$ cat src/rtl/exu_stage_ctrl.sv
// EX-stage sequencer: ID/WB handshakes, ID_EX load enable, MDU start/done/timeout, ebreak halt.
// Optional performance counters are compiled in when EXU_PERF_CNT_EN is defined.
module exu_stage_ctrl #(
    parameter int MDU_TIMEOUT = 64,
    parameter int CNT_W       = 7
) (
    input  logic        clk,
    input  logic        rst,
    input  logic        id_valid,
    input  logic        id_multi,
    input  logic        id_ebreak,
    output logic        id_ready,
    output logic        ex_ld_en,
    input  logic        flush,
    output logic        mdu_start,
    output logic        mdu_abort,
    input  logic        mdu_done,
    output logic        ex_valid,
    input  logic        ex_ready,
    output logic        ex_err,
    output logic        retire,
    output logic        halted
`ifdef EXU_PERF_CNT_EN
    ,
    output logic [31:0] perf_retired,
    output logic [31:0] perf_stall
`endif
);

    typedef enum logic [1:0] {IDLE, EXEC, MDU_WAIT, HALT} state_t;

    localparam logic [CNT_W-1:0] CNT_LAST = CNT_W'(MDU_TIMEOUT - 1);

    state_t           state, state_nx;
    logic             ebreak_q, ebreak_nx;
    logic             start_q, start_nx;
    logic             err_q, err_nx;
    logic [CNT_W-1:0] cnt, cnt_nx;
    logic             timeout;

    assign timeout = (cnt == CNT_LAST);

    always_ff @(posedge clk) begin
        if (rst) begin
            state    <= IDLE;
            ebreak_q <= 1'b0;
            start_q  <= 1'b0;
            err_q    <= 1'b0;
            cnt      <= '0;
        end else begin
            state    <= state_nx;
            ebreak_q <= ebreak_nx;
            start_q  <= start_nx;
            err_q    <= err_nx;
            cnt      <= cnt_nx;
        end
    end

    always_comb begin
        state_nx  = state;
        ebreak_nx = ebreak_q;
        start_nx  = 1'b0;
        err_nx    = err_q;
        cnt_nx    = cnt;
        id_ready  = 1'b0;
        mdu_abort = 1'b0;
        retire    = 1'b0;

        case (state)
            IDLE: id_ready = ~flush;
            EXEC: begin
                if (flush) begin
                    state_nx = IDLE;
                    err_nx   = 1'b0;
                end else if (ex_ready) begin
                    retire = 1'b1;
                    err_nx = 1'b0;
                    // A retiring ebreak must not pull in a successor it would then drop.
                    if (ebreak_q) begin
                        state_nx = HALT;
                    end else begin
                        id_ready = 1'b1;
                        state_nx = IDLE;
                    end
                end
            end
            MDU_WAIT: begin
                if (flush) begin
                    state_nx  = IDLE;
                    mdu_abort = 1'b1;
                end else if (mdu_done) begin
                    state_nx = EXEC;
                    err_nx   = 1'b0;
                end else if (timeout) begin
                    state_nx  = EXEC;
                    err_nx    = 1'b1;
                    mdu_abort = 1'b1;
                end else begin
                    cnt_nx = cnt + CNT_W'(1);
                end
            end
            default: ;
        endcase

        if (id_valid && id_ready) begin
            state_nx  = id_multi ? MDU_WAIT : EXEC;
            ebreak_nx = id_ebreak;
            start_nx  = id_multi;
            cnt_nx    = '0;
            err_nx    = 1'b0;
        end

        // The MDU is reset by the same rst, so no abort is issued during reset.
        if (rst) begin
            id_ready  = 1'b0;
            mdu_abort = 1'b0;
            retire    = 1'b0;
        end
    end

    assign ex_ld_en  = id_valid & id_ready;
    assign mdu_start = start_q;
    assign ex_valid  = (state == EXEC);
    assign ex_err    = err_q;
    assign halted    = (state == HALT);

`ifdef EXU_PERF_CNT_EN
    always_ff @(posedge clk) begin
        if (rst) begin
            perf_retired <= '0;
            perf_stall   <= '0;
        end else if (state != HALT) begin
            perf_retired <= perf_retired + {31'd0, retire};
            perf_stall   <= perf_stall + {31'd0, (state == MDU_WAIT) || ((state == EXEC) && !ex_ready)};
        end
    end
`endif

endmodule
$ cat config.mk
export PLATFORM = ihp-sg13g2
export DESIGN_NAME = exu_stage_ctrl
export DESIGN_NICKNAME = d
export VERILOG_FILES = /design/src/rtl/exu_stage_ctrl.sv
export SDC_FILE = /design/constraint.sdc
export NUM_CORES = 1
export LEC_CHECK = 0
export ABC_AREA = 1
export BUFFER_PORTS_ARGS = -buffer_cell sg13g2_buf_2
export CAP_MARGIN = 0
export CORE_AREA = 25 25 88 91
export DETAILED_ROUTE_END_ITERATION = 7
export DIE_AREA = 0 0 113 116
export GPL_TIMING_DRIVEN = 0
export SYNTH_ARGS = -nofsm -noshare
export SYNTH_HDL_FRONTEND = slang
export SYNTH_SLANG_ARGS = --single-unit
$ cat constraint.sdc
create_clock -name clk -period 1.1 [get_ports clk]
set_input_delay 0.33 -clock clk [delete_from_list [all_inputs] [get_ports clk]]
set_output_delay 0.33 -clock clk [all_outputs]
set_load 0.03 [all_outputs]
==> results of run 1 <==
## routing by layer
layer	track usage, %	up-vias	routed length [um]
Metal1	-	452	-
Metal2	9.39	377	1880
Metal3	3.81	17	1150
Metal4	0	0	76
Metal5	0	-	0
## tightest hold or removal path, stage by stage (launching register included)
cell      delay [ns]
dfrbpq_1        0.20
a21oi_1         0.05
nor3_1          0.03
## area by class of cell
| type | count | area share (%) |
|---|---|---|
| Multi-Input combinational cell | 79 | 38.9 |
| Inverter | 16 | 5.19 |
| Sequential cell | 12 | 30.2 |
| Timing Repair Buffer | 41 | 19.2 |
| Buffer | 1 | 0.729 |
| Clock buffer | 3 | 1.37 |
| Tie cell | 12 | 4.37 |
## registers in the layout (all words and copies together), names as in the netlist
register	count
cnt	7
state	2
mdu_start	1
ebreak_q	1
ex_err	1
## stage by stage
stage	cells	cell area, um2	utilization [%]	total power, mW
after floorplan	120	1510	-	0.954
after global routing	164	1990	49.7	1.34
final	164	1990	49.7	1.27
after global placement	135	1650	41.1	1.04
after CTS	153	1850	46.2	1.23
after detailed placement	136	1650	41.3	1.05
## power breakdown
group / internal [mW] / switching [mW] / total, mW
clock network: 0.0549 / 0.0950 / 0.150
logic: 0.194 / 0.249 / 0.443
registers: 0.652 / 0.0293 / 0.681
## cell usage in the layout, fill, tap and decap left out
cell and count:
a22oi_1 1, nor2_2 10, inv_4 2, dfrbpq_2 8, o21ai_1 4, buf_1 21
dfrbpq_1 4, a21oi_1 7, nor3_1 4, a21oi_2 1, buf_4 2, nor3_2 3
nor2_1 10, nand2_2 9, nand2_1 13, nor4_1 1, nor2b_1 2, inv_2 3
buf_8 3, nor2b_2 5, nand3_1 6, tiehi 12, xnor2_1 3, buf_2 19
inv_1 11
## cells by family after synthesis
kind of cell | share of synthesized area (%)
buffers and inverters | 7.55
DFF | 41.5
and+or+nand+nor | 38.9
other | 0.512
xor gates and xnor gates | 3.07
AOI/OAI and AO/OA | 8.45
## worst max path at each step
stage,slack (ns),cells past startpoint,start,to
after floorplan,0.04,5,ex_ready,ex_ld_en
after global placement,-0.12,10,ex_ready,cnt[3]$_SDFFE_PP0P_
after CTS,-0.18,7,cnt[1]$_SDFFE_PP0P_,mdu_abort
after global routing,-0.30,7,cnt[0]$_SDFFE_PP0P_,mdu_abort
after detailed placement,-0.26,12,ex_ready,state[1]$_SDFFE_PP0P_
final,-0.23,7,cnt[0]$_SDFFE_PP0P_,mdu_abort
## repair_timing
item	in CTS	in global routing
pin swaps	5	8
setup buffers	14	15
setup endpoints to repair	11	13
gates cloned	0	0
gates resized for setup	17	16
==> results_dict.tcl, run 1 <==
set metrics [dict create \
    clkTransAtPathRegs_ns 0.08 \
    hold_start "ex_err$_SDFFE_PP0P_" \
    ir_worst_vdd_mv 7.19 \
    drtAntennaViolNets 0 \
    dieArea_um2 13100 \
    die_h_um 116 \
    worst-path-max-fanout 2 \
    maxSlewViolCount 0 \
    ys_warn_count 1 \
    worstSkewPairLatency_ns 0.17 \
    grt_max_degree 9 \
    antenna_cells 0 \
    first_iter_violations 55 \
    slew_headroom_pct 93.4 \
    whs_ns 0.301 \
    setup_viol 7 \
    fin_worst_skew_ns 0.00313 \
    violations "negative setup slack" \
    worstPathRequired_ns 0.77 \
    worst_pin_slew_ns 0.164 \
    synth_commonest_cells "nand2_1 (17), nor2_1 (16), dfrbpq_1 (12), inv_1 (12), a21oi_1 (8)" \
    ios 16 \
    worstHoldPathCells 2 \
    routed_wl_mm 3.11 \
    ys_seq_area_share_pct 41.5 \
    num-fill-cells 236 \
    hold_viol 0 \
    rsz0062_at_grt "true" \
    max_stage_delay_ns 0.21 \
    syn_area_per_cell_um2 13.0 \
    r2r_end "state[1]$_SDFFE_PP0P_" \
    yosysMostFrequentCell "nand2_1" \
    seq_area_um2 602 \
    drive_above_1_share_pct 39.6 \
    start_kind "flip-flop" \
    cp-end-kind "primary output" \
    p_leak_nw 136 \
    drv_fanout 0 \
    coreArea_um2 4010 \
    synthFlopType "dfrbpq_1" \
    multi_input_area_um2 775 \
    wire_per_inst_um 19.0 \
    vias 846 \
    cts_hold_buffers 0 \
    track_usage_pct 3.15 \
    ys_ff_latch 12 \
    rr_startpoint "cnt[0]$_SDFFE_PP0P_" \
    syn_inst 109 \
    r2r_cells 11 \
    cp_cell_sequence "nand2_2, nor2b_2, nand3_1, nor2b_2, a22oi_1, nor2_2, buf_8" \
    cts-root-buf "buf_2" \
    yosys.area.top_type "dfrbpq_1" \
    arrival_ns 1.00 \
    synth_top_area_share_pct 41.5 \
    remaining_drc_errors 0 \
    critPathBufInv 1 \
    tns_ns -0.492 \
    grt-ovfl-total 0 \
    ys_top_cells_by_area "dfrbpq_1 (41%), nand2_1 (8.7%), nor2_1 (8.2%)" \
    antenna_found_initial 0 \
    dp_hpwl_mm 2.09 \
    slowest_stage "dfrbpq_2" \
    grt_pass1_wl_mm 4.72 \
    hold_class "flip-flop to flip-flop" \
    cp_top_family "simple AND/OR/NAND/NOR gates" \
    htree_levels 1 \
    max_freq_ghz 0.750 \
    rows 17 \
    via_per_inst 5.16 \
    worstHoldEndpoint "ex_err$_SDFFE_PP0P_" \
    initial_utilization_pct 35.3 \
    period_minus_slack_ns 1.33 \
    n_tap_cell 0 \
    r2r_slack_ns -0.04 \
    cts_tree "built" \
    syn_area_um2 1420 \
    worstSetupPathType "flip-flop to primary output" \
    layout.nets 174 \
    cts_buffers 3 \
    drt-pass1-iter-count 4 \
    worst_slack_ns -0.234 \
    maxCapViolations 0 \
    clk_path_buf_depth 2 \
    power.density_nw_per_um2 640 \
    ys_types 20 \
    cp_common_cell "nor2b_2" \
    fin_crit_sh_pct 121 \
    cts_sinks 12 \
    dieWidth_um 113 \
    port_buffers 15 \
    grt_pass1_vias 771 \
    place_congestion 0.475 \
    synthToLayoutAreaGrowth_pct 40.6 \
    status "finished, violations left" \
    post-place-ws_ns -0.256 \
]
Note: power is estimated with default switching activity, not from simulation.
==> run 2, diff against run 1 <==
RECOVER_POWER = 100   (was default)
SKIP_LAST_GASP = 1   (was default)
==> results_dict.tcl, run 2 (same netlist as run 1, synthesis figures left out) <==
set metrics [dict create \
    slew_headroom_pct 93.4 \
    worst_slack_ns -0.240 \
    drv_fanout 0 \
    worstSetupPathType "flip-flop to primary output" \
    grt-ovfl-total 0 \
    max_freq_ghz 0.746 \
    first_iter_violations 50 \
    ir_worst_vdd_mv 6.47 \
    cp_cell_sequence "nand2_2, nor2b_2, nand3_1, nor2b_2, a22oi_1, nor2_2, buf_8" \
    place_congestion 0.475 \
    r2r_end "state[1]$_SDFFE_PP0P_" \
    n_tap_cell 0 \
    rsz0062_at_grt "true" \
    maxCapViolations 0 \
    fin_crit_sh_pct 122 \
    final_cells 164 \
    setup_viol 8 \
    dieWidth_um 113 \
    hold_class "flip-flop to flip-flop" \
    layout.nets 174 \
    worstSkewPairLatency_ns 0.17 \
    clk_path_buf_depth 2 \
    dp_cells 136 \
    track_usage_pct 3.15 \
    vias 842 \
    antenna_found_initial 0 \
    p_leak_nw 136 \
    remaining_drc_errors 0 \
    dp_hpwl_mm 2.09 \
    grt_pass1_wl_mm 4.72 \
    clkTransAtPathRegs_ns 0.08 \
    initial_utilization_pct 35.3 \
    antenna_cells 0 \
    cts_tree "built" \
    start_kind "flip-flop" \
    cp-startpoint "cnt[0]$_SDFFE_PP0P_" \
    drt-pass1-iter-count 4 \
    wire_per_inst_um 18.8 \
    drtAntennaViolNets 0 \
    worstPathRequired_ns 0.77 \
    post-place-ws_ns -0.256 \
    drive_above_1_share_pct 37.2 \
    num-fill-cells 240 \
    period_minus_slack_ns 1.34 \
    grt_max_degree 9 \
    mostFrequentLayoutCells "buf_1 (24), buf_2 (16), nand2_1 (13)" \
    worst_pin_slew_ns 0.165 \
    ios 16 \
    max_stage_delay_ns 0.21 \
    maxSlewViolCount 0 \
    port_buffers 15 \
    cp_common_cell "nor2b_2" \
    cts-root-buf "buf_2" \
    mostFrequentLayoutCell "buf_1" \
    fin_worst_skew_ns 0.00354 \
    synthToLayoutAreaGrowth_pct 40.1 \
    die_h_um 116 \
    coreArea_um2 4010 \
    cp-end-kind "primary output" \
    arrival_ns 1.01 \
    power.density_nw_per_um2 639 \
    dieArea_um2 13100 \
    violations "negative setup slack" \
    hold_viol 0 \
    cts_sinks 12 \
    slowest_stage "dfrbpq_2" \
    reg_top3 "cnt x7, state x2" \
    routed_wl_mm 3.09 \
    largest_register "cnt" \
    largest_reg_flops 7 \
    worst-path-max-fanout 2 \
    status "finished, violations left" \
    grt_pass1_vias 771 \
    htree_levels 1 \
    rr_startpoint "cnt[0]$_SDFFE_PP0P_" \
    r2r_slack_ns -0.05 \
    r2r_cells 11 \
    cp-endpoint "mdu_abort" \
    via_per_inst 5.13 \
    cts_buffers 3 \
    rows 17 \
]
[run 2: report_power, final]
group          switching (mW)  total [mW]  internal (mW)
Clock                  0.0950       0.150         0.0549
Sequential             0.0291       0.678          0.649
Combinational           0.249       0.440          0.192
[run 2: worst max-delay path, delay by kind of cell (launching register included)]
family | cells | cell delay [ns]
buffers and inverters | 1 | 0.09
flip-flops | 1 | 0.21
AND/OR/NAND/NOR | 5 | 0.45
AO/OA/AOI/OAI | 1 | 0.08
[run 2: metrics by stage]
step / hold WS [ns] / area, um2 / utilization (%) / setup TNS (ns) / power (mW)
after floorplan: 0.272 / 1510 / - / 0 / 0.954
after global placement: 0.277 / 1650 / 41.1 / -1.03 / 1.04
after detailed placement: 0.286 / 1650 / 41.3 / -1.98 / 1.05
after CTS: 0.306 / 1850 / 46.2 / -0.338 / 1.23
after global routing: 0.327 / 1980 / 49.5 / -1.36 / 1.34
final: 0.300 / 1980 / 49.5 / -0.559 / 1.27
[run 2: worst min-delay path by stage]
stage	end	slack [ns]	cells past startpoint	startpoint
6_report	ex_err$_SDFFE_PP0P_	0.30	2	ex_err$_SDFFE_PP0P_
5_1_grt	ebreak_q$_SDFFE_PP0P_	0.33	3	id_ebreak
4_1_cts	ex_err$_SDFFE_PP0P_	0.31	2	ex_err$_SDFFE_PP0P_
3_5_place_dp	ex_err$_SDFFE_PP0P_	0.29	2	ex_err$_SDFFE_PP0P_
3_3_place_gp	ex_err$_SDFFE_PP0P_	0.28	2	ex_err$_SDFFE_PP0P_
2_1_floorplan	cnt[3]$_SDFFE_PP0P_	0.27	2	cnt[3]$_SDFFE_PP0P_
[run 2: routing by layer]
metal	GRT usage (%)	routed length, um	part of all wire [%]
Metal5	0	0	0
Metal4	0	92	3.0
Metal3	3.81	1150	37
Metal2	9.39	1850	60
[run 2: repair_timing]
action,in CTS,in global routing
setup buffers,14,15
setup endpoints to repair,11,13
hold buffers,0,0
pin swaps,5,7
gates resized for setup,17,15
[run 2: cell type report]
type	count	area, um2	share of cell area, %
tie	12	87.1	4.39
inverter	16	103	5.21
buffer	1	14.5	0.731
sequential	12	601	30.3
timing repair buffer	41	377	19.0
clock buffer	3	27.2	1.37
multi-input combinational	79	775	39.0
==> run 3, diff against run 2 <==
clock period = 1.4 ns   (was 1.1 ns; I/O delays follow)
==> results_dict.tcl, run 3 (same netlist as run 1, synthesis figures left out) <==
set metrics [dict create \
    slew_headroom_pct 91.1 \
    cp-startpoint "cnt[1]$_SDFFE_PP0P_" \
    dieWidth_um 113 \
    mostFrequentLayoutCells "buf_1 (19), nand2_1 (18), nor2_1 (16)" \
    port_buffers 15 \
    track_usage_pct 2.83 \
    worstSkewPairLatency_ns 0.17 \
    rr_startpoint "ebreak_q$_SDFFE_PP0P_" \
    r2r_slack_ns 0.06 \
    layout.nets 160 \
    grt_max_degree 9 \
    r2r_cells 13 \
    comb_power_share_pct 30.7 \
    cts_buffers 3 \
    worst_pin_slew_ns 0.224 \
    swShare_pct 28.3 \
    hold_class "flip-flop to flip-flop" \
    clock_power_share_pct 12.1 \
    cts_hold_buffers 0 \
    synthToLayoutAreaGrowth_pct 25.7 \
    place_congestion 0.475 \
    clkTransAtPathRegs_ns 0.07 \
    multi_input_area_um2 711 \
    r2r_end "cnt[1]$_SDFFE_PP0P_" \
    maxCapViolations 0 \
    fin_crit_sh_pct 101 \
    largest_register "cnt" \
    antenna_found_initial 0 \
    remaining_drc_errors 0 \
    hold_viol 0 \
    p_sw_mw 0.264 \
    maxSlewViolCount 0 \
    n_tap_cell 0 \
    antenna_cells 0 \
    rsz0062_at_grt "true" \
    arrival_ns 0.99 \
    cts-root-buf "buf_2" \
    mostFrequentLayoutCell "buf_1" \
    die_h_um 116 \
    coreArea_um2 4010 \
    drt-pass1-iter-count 4 \
    drtAntennaViolNets 0 \
    intPower_mw 0.667 \
    routed_wl_mm 2.81 \
    largest_reg_flops 7 \
    status "finished, violations left" \
    clk_path_buf_depth 2 \
    period_minus_slack_ns 1.41 \
    finalPower_mw 0.931 \
    drive_above_1_share_pct 22.0 \
    cp-endpoint "mdu_abort" \
    via_per_inst 5.09 \
    seq_area_um2 597 \
    worstPathRequired_ns 0.98 \
    p_leak_nw 143 \
    grt-ovfl-total 0 \
    setup_viol 1 \
    ios 16 \
    whs_ns 0.295 \
    num-fill-cells 266 \
    post-place-ws_ns -0.0519 \
    first_iter_violations 64 \
    wire_per_inst_um 18.7 \
    vias 764 \
    max_freq_ghz 0.709 \
    grt_pass1_wl_mm 4.15 \
    start_kind "flip-flop" \
    htree_levels 1 \
    worst_slack_ns -0.00991 \
    dp_hpwl_mm 2.05 \
    violations "negative setup slack" \
    worstSetupPathType "flip-flop to primary output" \
    tns_ns -0.00991 \
    cts_sinks 12 \
    rows 17 \
    dieArea_um2 13100 \
    cts_tree "built" \
    fin_worst_skew_ns 0.000981 \
    drv_fanout 0 \
    worst-path-max-fanout 2 \
    power_frac_seq_pct 57.3 \
    finalCoreUtilization_pct 44.4 \
    reg_top3 "cnt x7, state x2" \
    cp-end-kind "primary output" \
    power.density_nw_per_um2 523 \
    ir_worst_vdd_mv 3.01 \
    initial_utilization_pct 35.3 \
    grt_pass1_vias 728 \
]
[run 3: layout make-up]
cell class              count  share of cell area (%)
plain buffers               1                   0.407
clock buffers               3                    1.53
inverters                  16                    5.40
multi-input cells          79                    39.9
flip-flops and latches     12                    33.5
tie cells                  12                    4.89
repair buffers             27                    14.4
[run 3: stage by stage]
step                      cell area, um2  instances
after global placement              1630        135
after floorplan                     1500        120
after detailed placement            1640        136
final                               1780        150
after global routing                1780        150
after CTS                           1700        141
[run 3: power groups by stage]
stage	clock, mW	sequential, mW	combinational, mW
global route	0.132	0.536	0.321
CTS	0.119	0.533	0.282
finish	0.112	0.533	0.285
global placement	0	0.539	0.275
floorplan	0	0.546	0.202
detailed placement	0	0.541	0.276
[run 3: worst min path at each step]
stage                                   start                   to  slack, ns  depth (start not counted)
after floorplan           cnt[3]$_SDFFE_PP0P_  cnt[3]$_SDFFE_PP0P_       0.27                          2
after global placement    ex_err$_SDFFE_PP0P_  ex_err$_SDFFE_PP0P_       0.28                          2
after detailed placement  ex_err$_SDFFE_PP0P_  ex_err$_SDFFE_PP0P_       0.28                          2
after CTS                 ex_err$_SDFFE_PP0P_  ex_err$_SDFFE_PP0P_       0.30                          2
after global routing      ex_err$_SDFFE_PP0P_  ex_err$_SDFFE_PP0P_       0.33                          2
final                     ex_err$_SDFFE_PP0P_  ex_err$_SDFFE_PP0P_       0.29                          2
[run 3: worst max-delay path, stage by stage (launching register included)]
cell	delay, ns
dfrbpq_2	0.21
nand2_2	0.06
nor2b_2	0.07
nand3_1	0.14
nor2b_2	0.08
a22oi_1	0.07
nor2_1	0.07
buf_2	0.13
[run 3: repair_timing]
| action | in CTS | in global routing |
|---|---|---|
| endpoints found under the setup margin | 2 | 2 |
| pin swaps | 0 | 5 |
| resized for setup | 6 | 6 |
| hold endpoints to repair | 0 | 0 |
| cloned | 0 | 0 |
| setup buffers | 2 | 9 |
[run 3: per-layer routing]
metal,up-vias,global-route usage [%],wire length (um)
Metal1,424,-,-
Metal4,0,0,117
Metal2,321,7.77,1630
Metal5,-,0,0
Metal3,19,3.95,1060
